### src/rtl/moore_t_fsm.sv
// -----------------------------------------------------------------------------
// moore_t_fsm
//
// Moore serial sequence detector for the bit pattern 1011. The state register
// is three T flip-flops: each bit toggles when its T input is 1, and
// T = cur ^ next. That makes the registered state identical to a plain
// D-register driven by the same next-state logic.
//
// The detect flag z is decoded from the current state only, never from x.
// z is high for exactly one cycle after the edge that samples the final 1.
//
// Parameters:
//   OVERLAP : 1 = after a match, the "10" suffix is reused (S4 -x=0-> S2)
//             0 = after a match, detection restarts (S4 -x=0-> S0)
//   CNT_W   : width of the saturating match counter (optional feature)
//
// Optional feature (macro MOORE_T_COUNT_EN):
//   Adds output match_count. It increments on every edge whose next state is
//   S4, saturates at all-ones, and is cleared by reset.
//
// Ports:
//   clk         in   system clock, rising edge
//   reset       in   synchronous active-high reset
//   x           in   serial data bit
//   z           out  detect flag, 1 while in S4
//   state       out  current 3-bit state encoding (debug)
//   match_count out  [CNT_W-1:0] detection count (MOORE_T_COUNT_EN only)
// -----------------------------------------------------------------------------
module moore_t_fsm #(
  parameter int OVERLAP = 1,
  parameter int CNT_W   = 8
) (
  input  logic             clk,
  input  logic             reset,
  input  logic             x,
  output logic             z,
  output logic [2:0]       state
`ifdef MOORE_T_COUNT_EN
  ,
  output logic [CNT_W-1:0] match_count
`endif
);

  typedef enum logic [2:0] {
    S0 = 3'b000,  // idle
    S1 = 3'b001,  // seen "1"
    S2 = 3'b010,  // seen "10"
    S3 = 3'b011,  // seen "101"
    S4 = 3'b100   // seen "1011"
  } state_e;

  // A zero-width counter is meaningless, so catch it at elaboration.
  if (CNT_W < 1) begin : g_bad_cnt_w
    $error("moore_t_fsm: CNT_W must be at least 1");
  end

  logic [2:0] state_q;     // T flip-flop outputs
  logic [2:0] next_state;  // next state the transition table asks for
  logic [2:0] t;           // toggle enables, one per state bit

  // Next-state logic. Illegal encodings (101, 110, 111) fall into the default
  // and return to S0 whatever x is.
  // NOTE: next_state is assigned first, before the case, so every path
  // through the block drives it and no latch is inferred.
  always_comb begin
    next_state = S0;
    case (state_q)
      S0:      next_state = x ? S1 : S0;
      S1:      next_state = x ? S1 : S2;
      S2:      next_state = x ? S3 : S0;
      S3:      next_state = x ? S4 : S2;
      S4: begin
        if (x)                next_state = S1;
        else if (OVERLAP != 0) next_state = S2;
        else                  next_state = S0;
      end
      default: next_state = S0;
    endcase
  end

  // A T flip-flop toggles exactly the bits that must change.
  assign t = state_q ^ next_state;

  // State register, plus the optional counter. Reset is synchronous and
  // takes priority over x and over the current state.
  // NOTE: sequential state uses non-blocking assignments, so every flop
  // samples values from before the clock edge.
  always_ff @(posedge clk) begin
    if (reset) begin
      state_q <= S0;
    end else begin
      state_q <= state_q ^ t;
    end
  end

`ifdef MOORE_T_COUNT_EN
  // Counts edges that enter S4. It holds at all-ones instead of wrapping, so
  // a saturated value means "at least this many".
  always_ff @(posedge clk) begin
    if (reset) begin
      match_count <= '0;
    end else if ((next_state == S4) && (match_count != '1)) begin
      match_count <= match_count + CNT_W'(1);
    end
  end
`endif

  // Moore outputs: functions of the state register only.
  assign z     = (state_q == S4);
  assign state = state_q;

endmodule

### config.mk
export PLATFORM = ihp-sg13g2
export DESIGN_NAME = moore_t_fsm
export DESIGN_NICKNAME = d
export VERILOG_FILES = /design/src/rtl/moore_t_fsm.sv
export SDC_FILE = /design/constraint.sdc
export NUM_CORES = 1
export LEC_CHECK = 0
export BUFFER_PORTS_ARGS = -buffer_cell sg13g2_buf_2
export CORE_AREA = 22 22 85 88
export DETAILED_ROUTE_END_ITERATION = 8
export DIE_AREA = 0 0 107 110
export SYNTH_ARGS = -nofsm -noshare
export SYNTH_HDL_FRONTEND = slang
export SYNTH_SLANG_ARGS = --single-unit
### constraint.sdc
create_clock -name clk -period 1.2 [get_ports clk]
set_input_delay 0.06 -clock clk [delete_from_list [all_inputs] [get_ports clk]]
set_output_delay 0.06 -clock clk [all_outputs]
set_load 0.02 [all_outputs]
==> results.yml <==
clock_tree:
  cts_tree: "done"
  clkSinkCount: 3
  clk_pin_slew_ps: 40
  root_buffer: "buf_2"
  cts_buffers: 3
  hold_buffers: 0
  h-tree-depth: 1
  cts_resized: 0
  clk-insertion-delay-late_ps: 140
  cts_setup_buffers: 0
  cts_max_path_buffers: 2
power_and_ir_drop:
  ir_worst_vdd_mv: 1.81
  p_leak_nw: 227
  powerDensity_nw_per_um2: 632
detailed_routing:
  vias_per_cell: 4.63
  finalWirelength_um: 684
  wl_per_cell_um: 22.8
  vias: 139
  drc: 0
  antenna_left: 0
  first_pass_iters: 2
  drtIter0Drc: 6
flow_run:
  drv_cap: 0
sta:
  timing.fmax_ghz: 1.40
  period_share_pct: 59.4
  fanout_violations: 0
  worst-slew-pin-transition_ps: 129
  slew_viol_final: 0
  max-slew-margin-rel_pct: 94.9
  finalSetupTns_ps: 0
  setup_violations: 0
  hold_viol: 0
  rsz0062_at_grt: "no"
  period_minus_slack_ps: 713
  skew_ps: 5.66
critical_path:
  worstSetupStartpointType: "flop"
  worstPathMaxFanout: 6
  worst_setup_path_end_kind: "primary output"
  path_cells: "nor2_1 > and2_1 > buf_2"
  cpPeakStageDelay_ps: 210
  cp.required_ps: 1140
  worst-endpoint-arrival_ps: 650
  critPathTopFamily: "flip-flops"
  worstSetupPathType: "flop to primary output"
  critPathBufInv: 1
  critical-path-slowest-cell: "dfrbpq_1"
logic_synthesis:
  synth_seq_area_share_pct: 51.6
  yosys-top-cells-count: "3 x dfrbpq_1, 2 x a21oi_1, 2 x nor2_1, 2 x nor2b_1"
  synth_area_leader_cell: "dfrbpq_1"
  synth_area_leaders: "dfrbpq_1 52%, a21oi_1 6.4%, nor2b_1 6.4%"
  synth-main-ff-cell: "dfrbpq_1"
  ys_types: 13
  syn_inst: 18
  netlist.area_leader.share_pct: 51.6
  avgSynthCellArea_um2: 15.8
  ys_seq_elements: 3
  yosysMostFrequentCell: "dfrbpq_1"
  syn-cell-area_um2: 285
  yosysWarnings: 1
final_layout:
  drive_gt1_share_pct: 30.0
  num_antenna_cells: 0
  largest_reg_flops: 3
  synthToLayoutAreaGrowth_pct: 35.7
  post-route-cell-area_um2: 386
  layout.nets: 34
floorplan:
  num_io_pins: 7
  die_h_um: 110
  core_um2: 4040
  fp-row-count: 17
  dieArea_um2: 11800
  die_w_um: 107
  initial_utilization_pct: 7.05
  taps: 0
placed_design:
  portBuffers: 6
  gp_congestion: 0.453
  placed_area_um2: 354
  hpwl_um: 553
global_route:
  overflow: 0
  grt_first_pass_wirelength_um: 1030
  antenna_found_initial: 0
  grt_pass1_vias: 149
  grt_max_degree: 9
  track_usage_pct: 0.997
outcome:
  outcome: "complete, no violations"
worst_hold_path:
  hp-class: "input pin to flop"
## worst reg2reg max path: stages (launching register included)
cell      delay (ps)
dfrbpq_1         230
nor2b_1          120
a22oi_1           80
a21oi_1           80
## placed cells by master (no fill, tap or decap)
master	n
nand2_1	1
and2_1	1
a21oi_1	2
dfrbpq_1	3
nand2b_1	1
inv_1	1
nor3_1	1
nor2b_1	2
nor2_1	2
or2_1	1
a22oi_1	1
nand3b_1	1
buf_2	9
tiehi	3
a21o_1	1
## metal layers
| layer | up-vias | GRT usage [%] | wire, um |
|---|---|---|---|
| Metal1 | 84 | - | - |
| Metal2 | 55 | 3.10 | 503 |
| Metal3 | 0 | 1.11 | 181 |
| Metal4 | 0 | 0 | 0 |
| Metal5 | - | 0 | 0 |
## area by class of cell
class | count | area [um^2]
clock buffer | 3 | 27.2
tie | 3 | 21.8
timing repair buffer | 6 | 54.4
multi-input combinational | 14 | 131
fill | 323 | 3650
clock inverter | 1 | 5.44
sequential | 3 | 147
## cells by family after synthesis
| family | after synthesis | synth area share [%] |
|---|---|---|
| other | 1 | 2.55 |
| DFF | 3 | 51.6 |
| AOI/OAI and AO/OA | 4 | 14.6 |
| and+or+nand+nor | 10 | 31.2 |
## power by group
| part | internal (mW) | switching, mW |
|---|---|---|
| Clock | 0.0513 | 0.0358 |
| Combinational | 0.00774 | 0.00809 |
| Sequential | 0.139 | 0.00254 |
| Total | 0.198 | 0.0465 |
## stage by stage
step / hold WS (ps) / util [%] / worst slack (ps) / power, mW / std cells
3_3_place_gp: 186 / 8.76 / 595 / 0.158 / 26
3_5_place_dp: 188 / 8.76 / 568 / 0.158 / 26
2_1_floorplan: 113 / - / 558 / 0.151 / 20
6_report: 37.3 / 9.56 / 487 / 0.244 / 30
5_1_grt: 24.2 / 9.56 / 420 / 0.262 / 30
4_1_cts: 33.8 / 9.56 / 465 / 0.249 / 30
## worst paths after layout
check | startpoint | to | slack (ps) | cells past startpoint
worst max register to register | state[1] | state[1] | 560 | 3
worst min register to register | state[0] | state[2] | 330 | 2
worst max-delay path | state[0] | z | 490 | 3
worst min-delay path | reset | state[1] | 40 | 2
No activity file was read; power rests on OpenSTA's default activity.
